**src/rtl/cpu_pkg.sv**
```systemverilog
// Shared CPU definitions: op encodings, controller FSM states, fault codes and
// default sizes used by the call/return controller and its neighbours.
package cpu_pkg;

  localparam int unsigned PC_W              = 8;
  localparam int unsigned DEPTH_W           = 4;
  localparam int unsigned STACK_DEPTH_DEF   = 15;

  typedef enum logic [1:0] {
    OP_NEXT = 2'b00,
    OP_JMP  = 2'b01,
    OP_CALL = 2'b10,
    OP_RET  = 2'b11
  } op_e;

  typedef enum logic [2:0] {
    ST_RUN   = 3'd0,
    ST_PUSH  = 3'd1,
    ST_POP   = 3'd2,
    ST_CHK   = 3'd3,
    ST_FAULT = 3'd4
  } state_e;

  localparam logic [1:0] FC_NONE     = 2'b00;
  localparam logic [1:0] FC_OVERFLOW = 2'b01;
  localparam logic [1:0] FC_UNDERFLW = 2'b10;
  localparam logic [1:0] FC_MISMATCH = 2'b11;

endpackage

```
**src/rtl/call_return_ctrl.sv**
```systemverilog
// Program-counter sequencer for NEXT/JMP/CALL/RET that drives an external
// return-address stack and tracks a shadow depth to detect stack errors.
module call_return_ctrl
  import cpu_pkg::*;
#(
  parameter int unsigned       STACK_DEPTH = STACK_DEPTH_DEF,
  parameter logic [PC_W-1:0]   RESET_PC    = 8'h00
) (
  input  logic               clk,
  input  logic               reset,
  input  logic               instr_valid,
  output logic               instr_ready,
  input  logic [1:0]         op,
  input  logic [PC_W-1:0]    target,
  output logic [PC_W-1:0]    pc,
  output logic               stk_push,
  output logic               stk_pop,
  output logic [PC_W-1:0]    stk_wdata,
  input  logic [PC_W-1:0]    stk_rdata,
  input  logic               stk_overflow,
  input  logic               stk_underflow,
  output logic [DEPTH_W-1:0] depth,
  output logic               fault,
  output logic [1:0]         fault_code
);

  localparam logic [DEPTH_W-1:0] DEPTH_FULL = DEPTH_W'(STACK_DEPTH);

  state_e             state_q, state_d;
  logic [PC_W-1:0]    pc_q, pc_d;
  logic [PC_W-1:0]    ret_q, ret_d;
  logic [PC_W-1:0]    tgt_q, tgt_d;
  logic [DEPTH_W-1:0] depth_q, depth_d;
  logic [1:0]         code_q, code_d;
  logic               ready_q, push_q, pop_q, fault_q;
  logic               accept;

  assign accept = instr_valid && ready_q;

  // Next-state and datapath updates
  always_comb begin
    state_d = state_q;
    pc_d    = pc_q;
    ret_d   = ret_q;
    tgt_d   = tgt_q;
    depth_d = depth_q;
    code_d  = code_q;
    case (state_q)
      ST_RUN: begin
        if (accept) begin
          case (op_e'(op))
            OP_NEXT: pc_d = pc_q + PC_W'(1);
            OP_JMP:  pc_d = target;
            OP_CALL: begin
              if (depth_q == DEPTH_FULL) begin
                state_d = ST_FAULT;
                code_d  = FC_OVERFLOW;
              end else begin
                ret_d   = pc_q + PC_W'(1);
                tgt_d   = target;
                state_d = ST_PUSH;
              end
            end
            OP_RET: begin
              if (depth_q == DEPTH_W'(0)) begin
                state_d = ST_FAULT;
                code_d  = FC_UNDERFLW;
              end else begin
                state_d = ST_POP;
              end
            end
            default: state_d = ST_RUN;
          endcase
        end
      end
      ST_PUSH: begin
        pc_d    = tgt_q;
        depth_d = depth_q + DEPTH_W'(1);
        state_d = ST_CHK;
      end
      ST_POP: begin
        pc_d    = stk_rdata;
        depth_d = depth_q - DEPTH_W'(1);
        state_d = ST_CHK;
      end
      ST_CHK: begin
        if (stk_overflow || stk_underflow) begin
          state_d = ST_FAULT;
          code_d  = FC_MISMATCH;
        end else begin
          state_d = ST_RUN;
        end
      end
      ST_FAULT: state_d = ST_FAULT;
      default:  state_d = ST_FAULT;
    endcase
  end

  // Registered state; handshake/stack strobes follow the upcoming state
  always_ff @(posedge clk or posedge reset) begin
    if (reset) begin
      state_q <= ST_RUN;
      pc_q    <= RESET_PC;
      ret_q   <= '0;
      tgt_q   <= '0;
      depth_q <= '0;
      code_q  <= FC_NONE;
      ready_q <= 1'b1;
      push_q  <= 1'b0;
      pop_q   <= 1'b0;
      fault_q <= 1'b0;
    end else begin
      state_q <= state_d;
      pc_q    <= pc_d;
      ret_q   <= ret_d;
      tgt_q   <= tgt_d;
      depth_q <= depth_d;
      code_q  <= code_d;
      ready_q <= (state_d == ST_RUN);
      push_q  <= (state_d == ST_PUSH);
      pop_q   <= (state_d == ST_POP);
      fault_q <= (state_d == ST_FAULT);
    end
  end

  assign instr_ready = ready_q;
  assign pc          = pc_q;
  assign stk_push    = push_q;
  assign stk_pop     = pop_q;
  assign stk_wdata   = ret_q;
  assign depth       = depth_q;
  assign fault       = fault_q;
  assign fault_code  = code_q;

endmodule

```
**config.mk**
```make
export PLATFORM = asap7
export DESIGN_NAME = call_return_ctrl
export DESIGN_NICKNAME = d
export VERILOG_FILES = /design/src/rtl/cpu_pkg.sv /design/src/rtl/call_return_ctrl.sv
export SDC_FILE = /design/constraint.sdc
export NUM_CORES = 1
export LEC_CHECK = 0
export ABC_AREA = 1
export BUFFER_PORTS_ARGS = -buffer_cell BUFx2_ASAP7_75t_R
export CAP_MARGIN = 20
export CORE_MARGIN = 1
export CORE_UTILIZATION = 60
export CORNER = TC
export DETAILED_ROUTE_END_ITERATION = 8
export HOLD_SLACK_MARGIN = 6.0
export PLACE_DENSITY = 0.86
export SYNTH_ARGS = -nofsm -noshare
export SYNTH_HDL_FRONTEND = slang
export SYNTH_SLANG_ARGS = --single-unit
export TNS_END_PERCENT = 100
```
**constraint.sdc**
```tcl
# times in ps, capacitances in fF
create_clock -name clk -period 460 [get_ports clk]
set_clock_uncertainty 20 [all_clocks]
set_input_delay 69 -clock clk [delete_from_list [all_inputs] [get_ports clk]]
set_output_delay 69 -clock clk [all_outputs]
set_load 5 [all_outputs]
```
==> results of run 1 <==
-- layout make-up --
cell class                      count  share of cell area (%)
Inverter                           44                    5.38
Clock inverter                      1                   0.188
Tie cell                           36                    4.07
Tap cell                           52                    3.92
Clock buffer                        7                    1.66
Sequential cell                    36                    35.2
Timing Repair Buffer               49                    9.26
Multi-Input combinational cell    140                    40.3
-- cells in the final DEF, fill, tap and decap left out --
master and n:
AO22x1 8, DFFASRHQNx1 36, AND2x4 1, XOR2x2 8, BUFx3 1, INVx1 35, NOR3x1 2, FAx1 1
NOR2x1 16, NOR2x2 4, AO21x1 10, AND4x1 1, NAND3x2 1, NAND3x1 3, NAND2x2 4, INVx3 3
AO21x2 1, AOI21x1 11, OAI21x1 10, XNOR2x2 1, OA21x2 24, BUFx2 54, TIEHIx1 36, NAND2x1 23
BUFx10 1, OR3x1 1, AND3x1 1, INVx2 7, AND3x2 2, AND2x2 6, AND3x4 1
-- power by group through the flow --
stage,clock network (mW),logic (mW),registers (mW)
finish,0.0532,0.0801,0.0919
global route,0.0566,0.0840,0.0926
CTS,0.0536,0.0806,0.0919
detailed placement,0,0.0805,0.0944
global placement,0,0.0796,0.0942
floorplan,0,0.0630,0.0933
-- worst max path at each step --
stage                            to  slack, ps  cells after the start
4_1_cts           pc[5]$_DFFE_PP0P_        122                      6
6_report          pc[6]$_DFFE_PP0P_        120                      6
5_1_grt           pc[6]$_DFFE_PP0P_        109                      6
2_1_floorplan  depth[3]$_DFFE_PP0P_        177                      7
3_3_place_gp      pc[7]$_DFFE_PP0P_        134                      6
3_5_place_dp      pc[5]$_DFFE_PP0P_        125                      6
-- state kept, by name, indices dropped and copies added, names as in the netlist --
signal / flops
pc: 8
stk_wdata: 8
tgt_q: 8
depth: 4
fault_code: 2
state_q: 2
fault: 1
instr_ready: 1
stk_pop: 1
stk_push: 1
-- critical path: cells and delay by family, from the launching register on --
kind	cells	cell delay [ps]
AND/OR/NAND/NOR	3	126
AO/OA/AOI/OAI	2	78
flip-flops	1	77
buffers and inverters	1	16
-- logic make-up (layout without fill, tap and decap cells) --
group                    after synthesis  count (layout)  synth area share (%)
AND/OR/NAND/NOR                       66              66                  21.7
XOR/XNOR                               9               9                  4.46
other                                  1              36                 0.135
buffers and inverters                 51             101                  9.46
adder cells (fa/ha/maj)                1               1                 0.631
flip-flops                            36              36                  42.2
AO/OA/AOI/OAI                         64              64                  21.4
-- metal layers --
layer  routed length, um  share of wire (%)  up-vias
M1                     -                  -      845
M6                     0                  0        0
M4                    54                 10       31
M2                   202                 38     1089
M3                   244                 46      125
M5                    24                4.6        0
M7                     0                  0        -
-- per-stage QoR --
step	total power, mW	cells	util, %	area, sq um	worst slack, ps
3_5_place_dp	0.175	357	74.3	38.0	125
3_3_place_gp	0.174	357	74.3	38.0	134
6_report	0.225	365	75.7	38.7	120
4_1_cts	0.226	365	75.7	38.7	122
2_1_floorplan	0.156	263	-	33.9	177
5_1_grt	0.233	365	75.7	38.7	109
==> metrics.md, run 1 <==
| Metric | Value |
|---|---|
| Busiest layer in global routing | `M2` |
| Internal power component | `0.139 mW` |
| GRT Total Usage | `7.97%` |
| Setup CP Type | `flip-flop to flip-flop` |
| Seq/Total Area, Yosys | `42.2%` |
| Vias in the first global route | `2070` |
| Crit Reg-Reg Startpoint | `state_q[0]$_DFF_PP0_` |
| Path depth of the worst reg2reg path | `6` |
| DRT Pass-1 Iters | `2` |
| Max-slew headroom | `47.4%` |
| Cell Area, Synth | `32.4 sq um` |
| Reg2Reg Setup Slack | `120 ps` |
| Max Slew Vio Count | `0` |
| Max Cap Viol | `0` |
| Most common cell in the synthesized netlist | `DFFASRHQNx1` |
| Setup_tns | `0 ps` |
| FF-to-FF End | `pc[6]$_DFFE_PP0P_` |
| Post-CTS Hold Fix Bufs | `0` |
| Port bufs | `48` |
| Clock transition at path regs | `32 ps` |
| Die area | `87.3 sq um` |
| Synth async-reset ratio | `100%` |
| ANT cells | `0` |
| DRC errors left | `0` |
| Final Net Count | `336` |
| Ranking of synthesized cells by instance count | `DFFASRHQNx1 (36), INVx1 (35), OA21x2 (24)` |
| Clk buf depth | `2` |
| Slew @ Worst Pin | `168 ps` |
| Min-delay worst type | `input port to flip-flop` |
| CP max stage cell | `DFFASRHQNx1` |
| Routed Antenna Nets | `0` |
| FF+latch area | `13.6 sq um` |
| Via density per instance | `5.73` |
| Comb pwr share | `35.6%` |
| Num CTS Buffers | `5` |
| Ratio of cells with drive above 1 in the final layout | `38.0%` |
| Seq cells post-synth | `36` |
| Multi-input gate area | `15.6 sq um` |
| Crit path launch type | `flip-flop` |
| Min Hold Slack | `16.1 ps` |
| Data arrival, critical path | `354 ps` |
| DR iter-0 viols | `13` |
| Area delta synth->final | `19.7%` |
| Final setup vio count | `0` |
| Setup Buffers After CTS | `0` |
| Die width | `9.34 um` |
| Worst path cell trace | `INVx2 > AND3x2 > NOR2x2 > OA21x2 > AND2x2 > AOI21x1` |
| Hold endpoint | `tgt_q[5]$_DFFE_PP0P_` |
| Initial Utilization | `63.2%` |
| Total Wirelength | `526 um` |
| Ys Warns | `1` |
| Clock latency on the worst-skew pair | `52 ps` |
| GR Util M2 | `17.6%` |
| Req. time, crit path | `474 ps` |
| Fillers | `289` |
| Unrepaired setup endpoints after global routing | `no` |
| Num rows | `26` |
| Register share of total power | `40.8%` |
| Sw Pwr | `0.0862 mW` |
| Largest cells by area after synthesis | `DFFASRHQNx1 (42%), OA21x2 (7.6%), NAND2x1 (6.2%)` |
| Global route overflow | `0` |
| Tcrit/Tclk final | `73.9%` |
| Power density cells | `5810 nW/um^2` |
| Largest net degree at the start of global routing | `36` |
| Fmax | `2940 MHz` |
| LEAKAGE | `30.7 nW` |
| Root buf cell | `BUFx2` |
| M3 usage | `15.3%` |
| Worst hold start | `target[5]` |
| Fin. Hold Viols | `0` |
| CP max stage delay | `77 ps` |
| Maximum level of the CTS H-tree | `2` |
| Hold path cells | `2` |
| Most used DFF post-synth | `DFFASRHQNx1` |
| Fin crit period | `340 ps` |
| Cell accounting for the most synthesized area | `DFFASRHQNx1` |
| Clock power frac | `23.6%` |
| PostCTS Resize Cnt | `0` |
| Number of placed I/O pins | `49` |
| Post-Synthesis Cells | `228` |
| Die H | `9.34 um` |
| Switching share of power | `38.3%` |
| Mapped Avg Cell Area | `0.142 sq um` |
| Top cell type's share of synthesized area | `42.2%` |
| Crit path launch | `state_q[0]$_DFF_PP0_` |
| Worst IR drop on VDD | `1.39 mV` |
| M4 usage | `3.05%` |
| Worst Path Max Fanout | `16` |
| Placer congestion estimate | `0.537` |
| Via count | `2090` |
| Number of library cell types mapped by synthesis | `33` |
| Routed WL per cell | `1.44 um` |
| HPWL Detailed | `442 um` |
| Clock sinks | `36` |
| Core ar. | `51.2 sq um` |
| CTS tree | `built` |
| First-pass GRT wire length | `900 um` |
| Status | `complete, no violations` |
| CP Capture Type | `flip-flop` |
(Power assumes the default switching activity.)
==> inputs of run 2 (changes only) <==
--- a/config.mk
+++ b/config.mk
@@ -5,15 +5,15 @@
 export SDC_FILE = /design/constraint.sdc
 export NUM_CORES = 1
 export LEC_CHECK = 0
-export ABC_AREA = 1
+export ABC_AREA = 0
 export BUFFER_PORTS_ARGS = -buffer_cell BUFx2_ASAP7_75t_R
 export CAP_MARGIN = 20
 export CORE_MARGIN = 1
-export CORE_UTILIZATION = 60
+export CORE_UTILIZATION = 57
 export CORNER = TC
 export DETAILED_ROUTE_END_ITERATION = 8
 export HOLD_SLACK_MARGIN = 6.0
-export PLACE_DENSITY = 0.86
+export PLACE_DENSITY = 0.82
 export SYNTH_ARGS = -nofsm -noshare
 export SYNTH_HDL_FRONTEND = slang
 export SYNTH_SLANG_ARGS = --single-unit
==> constraint.sdc (replaced) <==
# times in ps, capacitances in fF
create_clock -name clk -period 327 [get_ports clk]
set_clock_uncertainty 20 [all_clocks]
set_input_delay 49.05 -clock clk [delete_from_list [all_inputs] [get_ports clk]]
set_output_delay 49.05 -clock clk [all_outputs]
set_load 5 [all_outputs]
==> metrics.md, run 2 <==
| Metric | Value |
|---|---|
| Status | `complete, no violations (unchanged)` |
| Vias in the first global route | `2606 (was 2070)` |
| Largest net degree at the start of global routing | `24 (was 36)` |
| Min Hold Slack | `5.79 ps (was 16.1 ps)` |
| Ranking of synthesized cells by instance count | `INVx1 (45), DFFASRHQNx1 (36), NAND2x1 (17) (was DFFASRHQNx1 (36), INVx1 (35), OA21x2 (24))` |
| Total Wirelength | `751 um (was 526 um)` |
| Critical path's top delay family | `simple AND/OR/NAND/NOR gates (unchanged)` |
| Cell Area, Synth | `34.5 sq um (was 32.4 sq um)` |
| HPWL Detailed | `589 um (was 442 um)` |
| PostCTS Resize Cnt | `0 (unchanged)` |
| Root buf cell | `BUFx2 (unchanged)` |
| Post-CTS Hold Fix Bufs | `6 (was 0)` |
| Termination of the worst setup path | `tgt_q[1]$_DFFE_PP0P_ (was pc[6]$_DFFE_PP0P_)` |
| Slew @ Worst Pin | `154 ps (was 168 ps)` |
| Data arrival, critical path | `319 ps (was 354 ps)` |
| Max Cap Viol | `0 (unchanged)` |
| Number of placed I/O pins | `49 (unchanged)` |
| Ratio of cells with drive above 1 in the final layout | `38.6% (was 38.0%)` |
| Final instance area | `42.1 sq um (was 38.7 sq um)` |
| Min-delay worst type | `input port to asynchronous set/reset pin (was input port to flip-flop)` |
| Crit Reg-Reg Startpoint | `depth[1]$_DFFE_PP0P_ (was state_q[0]$_DFF_PP0_)` |
| Setup_tns | `0 ps (unchanged)` |
| Synth async-reset ratio | `100% (unchanged)` |
| Largest family of logic cells by synthesized area | `simple AND/OR/NAND/NOR gates (unchanged)` |
| Clock sinks | `36 (unchanged)` |
| Comb pwr share | `11.8% (was 35.6%)` |
| Die area | `95.6 sq um (was 87.3 sq um)` |
| DRC errors left | `0 (unchanged)` |
| Fillers | `330 (was 289)` |
| Adder-Cell Fraction of Synth Area | `0.592% (was 0.631%)` |
| Reg2Reg Setup Slack | `25 ps (was 120 ps)` |
| Clk buf depth | `2 (unchanged)` |
| CTS tree | `built (unchanged)` |
| Placed Area | `40.9 sq um (was 38.0 sq um)` |
| Final setup vio count | `0 (unchanged)` |
| CP max stage delay | `81 ps (was 77 ps)` |
| Most common cell in the synthesized netlist | `INVx1 (was DFFASRHQNx1)` |
| Post-Synthesis Cells | `253 (was 228)` |
| Sw Pwr | `0.0562 mW (was 0.0862 mW)` |
| Initial Utilization | `59.1% (was 63.2%)` |
| Simple-gate share of the synthesized area | `24.8% (was 21.7%)` |
| First-pass GRT wire length | `1.20 mm (was 900 um)` |
| Max Slew Vio Count | `0 (unchanged)` |
| Clock power frac | `44.7% (was 23.6%)` |
| Largest cells by area after synthesis | `DFFASRHQNx1 (40%), INVx1 (5.7%), NAND2x1 (4.3%) (was DFFASRHQNx1 (42%), OA21x2 (7.6%), NAND2x1 (6.2%))` |
| CP Capture Type | `flip-flop (unchanged)` |
| Core ar. | `58.4 sq um (was 51.2 sq um)` |
| DR iter-0 viols | `41 (was 13)` |
| Crit path launch type | `flip-flop (unchanged)` |
| Req. time, crit path | `343 ps (was 474 ps)` |
| Clock latency on the worst-skew pair | `55 ps (was 52 ps)` |
| Num rows | `28 (was 26)` |
| Placer congestion estimate | `0.566 (was 0.537)` |
| Worst Path Max Fanout | `23 (was 16)` |
| Port bufs | `48 (unchanged)` |
| Fin. Hold Viols | `0 (unchanged)` |
| M3 routed WL | `384 um (was 244 um)` |
| Routed WL per cell | `1.84 um (was 1.44 um)` |
| Global route overflow | `0 (unchanged)` |
| GRT Total Usage | `9.72% (was 7.97%)` |
| Clock transition at path regs | `33 ps (was 32 ps)` |
| Path depth of the worst reg2reg path | `6 (unchanged)` |
| Commonest non-fill, non-tap cell in the layout | `BUFx2 (unchanged)` |
| Cell accounting for the most synthesized area | `DFFASRHQNx1 (unchanged)` |
| LEAKAGE | `36.7 nW (was 30.7 nW)` |
| Routed Antenna Nets | `0 (unchanged)` |
| Worst IR drop on VDD | `1.39 mV (about the same)` |
| Final Net Count | `376 (was 336)` |
| Worst path cell trace | `OR4x1 > NAND3x1 > OR2x6 > INVx4 > AND2x2 > AOI21x1 (was INVx2 > AND3x2 > NOR2x2 > OA21x2 > AND2x2 > AOI21x1)` |
| CP max stage cell | `DFFASRHQNx1 (unchanged)` |
| Register share of total power | `43.5% (was 40.8%)` |
| Setup CP Type | `flip-flop to flip-flop (unchanged)` |
| Critical path depth | `6 (unchanged)` |
| Unrepaired setup endpoints after global routing | `no (unchanged)` |
| DR WL M4 | `77 um (was 54 um)` |
| Setup Buffers After CTS | `0 (unchanged)` |
| FF-to-FF End | `tgt_q[1]$_DFFE_PP0P_ (was pc[6]$_DFFE_PP0P_)` |
| DRT M2 WL | `257 um (was 202 um)` |
| DRT Pass-1 Iters | `3 (was 2)` |
| Fin crit period | `302 ps (was 340 ps)` |
| Seq cells post-synth | `36 (unchanged)` |
| Seq/Total Area, Yosys | `39.6% (was 42.2%)` |
| Final Instance Count excl. Fillers | `408 (was 365)` |
| Top cell type's share of synthesized area | `39.6% (was 42.2%)` |
| Commonest cells after routing, fill and taps aside | `BUFx2 (60), INVx1 (45), DFFASRHQNx1 (36), TIEHIx1 (36), NAND2x1 (17) (was BUFx2 (54), DFFASRHQNx1 (36), TIEHIx1 (36))` |
| Area delta synth->final | `22.2% (was 19.7%)` |
| Switching share of power | `31.7% (was 38.3%)` |
| Ys Warns | `1 (unchanged)` |
| Via count | `2764 (was 2090)` |
| CP Buf/Inv Count | `1 (unchanged)` |
| Die width | `9.78 um (was 9.34 um)` |
| Number of library cell types mapped by synthesis | `41 (was 33)` |
| Internal power component | `0.121 mW (was 0.139 mW)` |
| Fmax | `3310 MHz (was 2940 MHz)` |
| Mapped Avg Cell Area | `0.136 sq um (was 0.142 sq um)` |
| ANT cells | `0 (unchanged)` |
| Compound-cell area share of the yosys netlist | `21.2% (was 21.4%)` |
| Via density per instance | `6.77 (was 5.73)` |
| Die H | `9.78 um (was 9.34 um)` |
| Most used DFF post-synth | `DFFASRHQNx1 (unchanged)` |
| DP Cell Count | `394 (was 357)` |
| Maximum level of the CTS H-tree | `2 (unchanged)` |
| Max-slew headroom | `52.0% (was 47.4%)` |
| Tcrit/Tclk final | `92.5% (was 73.9%)` |
| Num CTS Buffers | `5 (unchanged)` |
| Crit path launch | `depth[1]$_DFFE_PP0P_ (was state_q[0]$_DFF_PP0_)` |
| XOR/XNOR Fraction of Synth Area | `2.79% (was 4.46%)` |
| Power density cells | `4210 nW/um^2 (was 5810 nW/um^2)` |
## run 2: cell count changes in the layout (fill, tap and decap cells not counted), sizes merged, moves of 8 or more
cell | previous run | this run
NAND2 | 27 | 17
NOR2 | 20 | 3
OR3 | 1 | 12
BUF | 56 | 78
AO22 | 8 | 0
OR2 | 0 | 10
AOI21 | 11 | 3
AND4 | 1 | 9
OR4 | 0 | 8
OA21 | 24 | 12
## run 2: cells by family (layout without fill, tap and decap cells)
logic type | count (synthesis) | in the layout
adder cells (fa/ha/maj) | 1 | 1
flip-flops | 36 | 36
other | 1 | 36
AO/OA/AOI/OAI | 59 | 59
XOR/XNOR | 6 | 6
buffers and inverters | 61 | 125
AND/OR/NAND/NOR | 89 | 89
## run 2: area by class of cell
cell class / count / area, sq um / area share, %
flip-flops and latches: 36 / 13.6 / 32.4
well taps: 56 / 1.63 / 3.88
inverters: 47 / 2.11 / 5.02
repair buffers: 71 / 5.41 / 12.8
multi-input cells: 155 / 17.0 / 40.4
tie cells: 36 / 1.57 / 3.74
clock buffers: 7 / 0.714 / 1.70
## run 2: worst min path at each step
stage | endpoint | slack (ps) | start
5_1_grt | depth[0]$_DFFE_PP0P_ | 7 | reset
6_report | depth[0]$_DFFE_PP0P_ | 6 | reset
2_1_floorplan | fault_code[0]$_DFFE_PP0P_ | 35 | fault_code[0]$_DFFE_PP0P_
4_1_cts | tgt_q[3]$_DFFE_PP0P_ | 7 | target[3]
3_3_place_gp | fault_code[0]$_DFFE_PP0P_ | 38 | fault_code[0]$_DFFE_PP0P_
3_5_place_dp | fault_code[0]$_DFFE_PP0P_ | 38 | fault_code[0]$_DFFE_PP0P_
## run 2: metrics by stage
step                      setup WS (ps)  util [%]  power (mW)
after floorplan                    19.3         -      0.0923
after global placement             36.8      70.1      0.0991
after detailed placement           31.1      70.1      0.0992
after CTS                          29.3      72.1       0.176
after global routing               15.9      72.2       0.181
final                              24.6      72.2       0.177
## run 2: power by group through the flow
stage	Sequential (mW)	Combinational (mW)	Clock (mW)
2_1_floorplan	0.0800	0.0124	0
6_report	0.0770	0.0209	0.0793
3_3_place_gp	0.0799	0.0191	0
4_1_cts	0.0771	0.0204	0.0784
3_5_place_dp	0.0799	0.0192	0
5_1_grt	0.0770	0.0220	0.0819
## run 2: routing by layer
layer | share of wire [%] | vias to the layer above | global-route usage [%]
M7 | 0 | - | 0
M6 | 0 | 0 | 0
M5 | 4.0 | 0 | 3.32
M4 | 10 | 36 | 3.23
M3 | 51 | 208 | 20.4
M2 | 34 | 1490 | 20.3
M1 | - | 1030 | -
==> inputs of run 3 (changes only) <==
--- a/config.mk
+++ b/config.mk
@@ -13,8 +13,8 @@
 export CORNER = TC
 export DETAILED_ROUTE_END_ITERATION = 8
 export HOLD_SLACK_MARGIN = 6.0
-export PLACE_DENSITY = 0.82
+export PLACE_DENSITY_LB_ADDON = 0.2
+export SETUP_SLACK_MARGIN = 30.0
 export SYNTH_ARGS = -nofsm -noshare
 export SYNTH_HDL_FRONTEND = slang
 export SYNTH_SLANG_ARGS = --single-unit
-export TNS_END_PERCENT = 100
==> metrics.md, run 3 (same netlist as run 2, synthesis figures left out) <==
| Metric | Value |
|---|---|
| Routed Antenna Nets | `0 (unchanged)` |
| Clock transition at path regs | `31 ps (was 33 ps)` |
| Die width | `9.78 um (unchanged)` |
| CP max stage cell | `DFFASRHQNx1 (unchanged)` |
| Routed WL per cell | `1.81 um (was 1.84 um)` |
| M3 routed WL | `379 um (was 384 um)` |
| Power density cells | `4120 nW/um^2 (was 4210 nW/um^2)` |
| Max Cap Viol | `0 (unchanged)` |
| Status | `complete, no violations (unchanged)` |
| Placer congestion estimate | `0.563 (was 0.566)` |
| DR WL M4 | `82 um (was 77 um)` |
| Fin worst setup slack | `32.5 ps (was 24.6 ps)` |
| ANT cells | `0 (unchanged)` |
| Die H | `9.78 um (unchanged)` |
| Num CTS Buffers | `5 (unchanged)` |
| Setup CP Type | `flip-flop to flip-flop (unchanged)` |
| Post-layout util | `72.6% (was 72.2%)` |
| DRT Pass-1 Iters | `4 (was 3)` |
| GRT Total Usage | `9.76% (was 9.72%)` |
| Die area | `95.6 sq um (unchanged)` |
| CP Capture Type | `flip-flop (unchanged)` |
| Via density per instance | `6.74 (was 6.77)` |
| Setup_tns | `0 ps (unchanged)` |
| Global route overflow | `0 (unchanged)` |
| Final setup vio count | `0 (unchanged)` |
| Worst path cell trace | `BUFx3 > OR2x2 > OR3x1 > AO221x2 > AOI22x1 (was OR4x1 > NAND3x1 > OR2x6 > INVx4 > AND2x2 > AOI21x1)` |
| Req. time, crit path | `340 ps (was 343 ps)` |
| Num rows | `28 (unchanged)` |
| DP Cell Count | `390 (was 394)` |
| Max Slew Vio Count | `0 (unchanged)` |
| First-pass GRT wire length | `1.21 mm (was 1.20 mm)` |
| Crit path launch type | `flip-flop (unchanged)` |
| Data arrival, critical path | `307 ps (was 319 ps)` |
| Via count | `2757 (was 2764)` |
| DRT M2 WL | `248 um (was 257 um)` |
| Initial Utilization | `59.1% (unchanged)` |
| Core ar. | `58.4 sq um (unchanged)` |
| DP Worst Slack | `26.4 ps (was 31.1 ps)` |
| Slew @ Worst Pin | `107 ps (was 154 ps)` |
| Root buf cell | `BUFx2 (unchanged)` |
| Area delta synth->final | `23.0% (was 22.2%)` |
| Largest net degree at the start of global routing | `26 (was 24)` |
| Unrepaired setup endpoints after global routing | `yes (was no)` |
| Min-delay worst type | `input port to flip-flop (was input port to asynchronous set/reset pin)` |
| Final Instance Count excl. Fillers | `409 (was 408)` |
| Tcrit/Tclk final | `90.0% (was 92.5%)` |
| Fmax | `3400 MHz (was 3310 MHz)` |
| CTS tree | `built (unchanged)` |
| Maximum level of the CTS H-tree | `2 (unchanged)` |
| Commonest non-fill, non-tap cell in the layout | `BUFx2 (unchanged)` |
| DRC errors left | `0 (unchanged)` |
| Total Wirelength | `741 um (was 751 um)` |
| Clock sinks | `36 (unchanged)` |
| Port bufs | `48 (unchanged)` |
| Max-slew headroom | `66.4% (was 52.0%)` |
| Fin. Hold Viols | `0 (unchanged)` |
| LEAKAGE | `37.4 nW (was 36.7 nW)` |
| Worst Path Max Fanout | `11 (was 23)` |
| Worst IR drop on VDD | `1.73 mV (was 1.39 mV)` |
| CP max stage delay | `78 ps (was 81 ps)` |
| Ratio of cells with drive above 1 in the final layout | `39.9% (was 38.6%)` |
| Commonest cells after routing, fill and taps aside | `BUFx2 (59), INVx1 (44), DFFASRHQNx1 (36), TIEHIx1 (36), BUFx3 (18) (was BUFx2 (60), INVx1 (45), DFFASRHQNx1 (36), TIEHIx1 (36), NAND2x1 (17))` |
| Fin crit period | `294 ps (was 302 ps)` |
| Number of placed I/O pins | `49 (unchanged)` |
| HPWL Detailed | `578 um (was 589 um)` |
| Vias in the first global route | `2598 (was 2606)` |
| Clock latency on the worst-skew pair | `53 ps (was 55 ps)` |
| DR iter-0 viols | `60 (was 41)` |
| Final Net Count | `377 (was 376)` |
| Clk buf depth | `2 (unchanged)` |
## run 3: cell count changes in the layout (fill, tap and decap cells not counted), sizes merged
cell,before,now
BUF,78,79
## run 3: power breakdown
group	internal (mW)	total (mW)	switching, mW	leakage, nW
clock network	0.0360	0.0768	0.0408	0.819
registers	0.0771	0.0771	0	5.51
logic	0.00777	0.0207	0.0129	31.1
total	0.121	0.175	0.0537	37.4
## run 3: worst max-delay path: cells and delay by family, from the launching register on
family / cells / cell delay (ps)
DFF: 1 / 78
and+or+nand+nor: 2 / 72
AOI/OAI and AO/OA: 2 / 65
buffers and inverters: 1 / 38
## run 3: final cells by class
type | count | area (sq um)
Clock buffer | 7 | 0.714
Tie cell | 36 | 1.57
Sequential cell | 36 | 13.6
Fill cell | 328 | 16.0
Tap cell | 56 | 1.63
Timing Repair Buffer | 72 | 5.51
Multi-Input combinational cell | 155 | 17.1
Inverter | 47 | 2.19
## run 3: worst paths after layout
path	endpoint	from	slack [ps]	cells after the start
hold / removal	tgt_q[5]$_DFFE_PP0P_	target[5]	9	4
hold reg to reg	fault_code[0]$_DFFE_PP0P_	fault_code[0]$_DFFE_PP0P_	36	1
setup reg to reg	fault_code[1]$_DFFE_PP0P_	state_q[0]$_DFF_PP0_	33	5
setup / recovery	fault_code[1]$_DFFE_PP0P_	state_q[0]$_DFF_PP0_	33	5
min in group asynchronous	depth[0]$_DFFE_PP0P_	reset	12	3
max in group asynchronous	pc[6]$_DFFE_PP0P_	reset	180	4
## run 3: per-layer routing
layer  up-vias  share of wire [%]  track usage, %
M3         226                 51            20.4
M6           0                  0               0
M7           -                  0               0
M5           0                4.2            3.28
M1        1032                  -               -
M2        1461                 33            20.9
M4          38                 11            2.97
## run 3: metrics by stage
step	instance area (sq um)	hold WS (ps)	total power, mW
after floorplan	36.1	35.3	0.0923
after global placement	40.6	37.3	0.0990
after detailed placement	40.6	37.0	0.0991
after CTS	42.2	7.40	0.175
after global routing	42.4	6.86	0.179
final	42.4	9.07	0.175
## run 3: what timing repair did
action / CTS / global route
cloned: 0 / 0
setup buffers: 5 / 1
pin swaps: 0 / 5
hold buffers: 5 / 1
endpoints found under the setup margin: 12 / 23
resized for setup: 1 / 6
endpoints found under the hold margin: 14 / 1
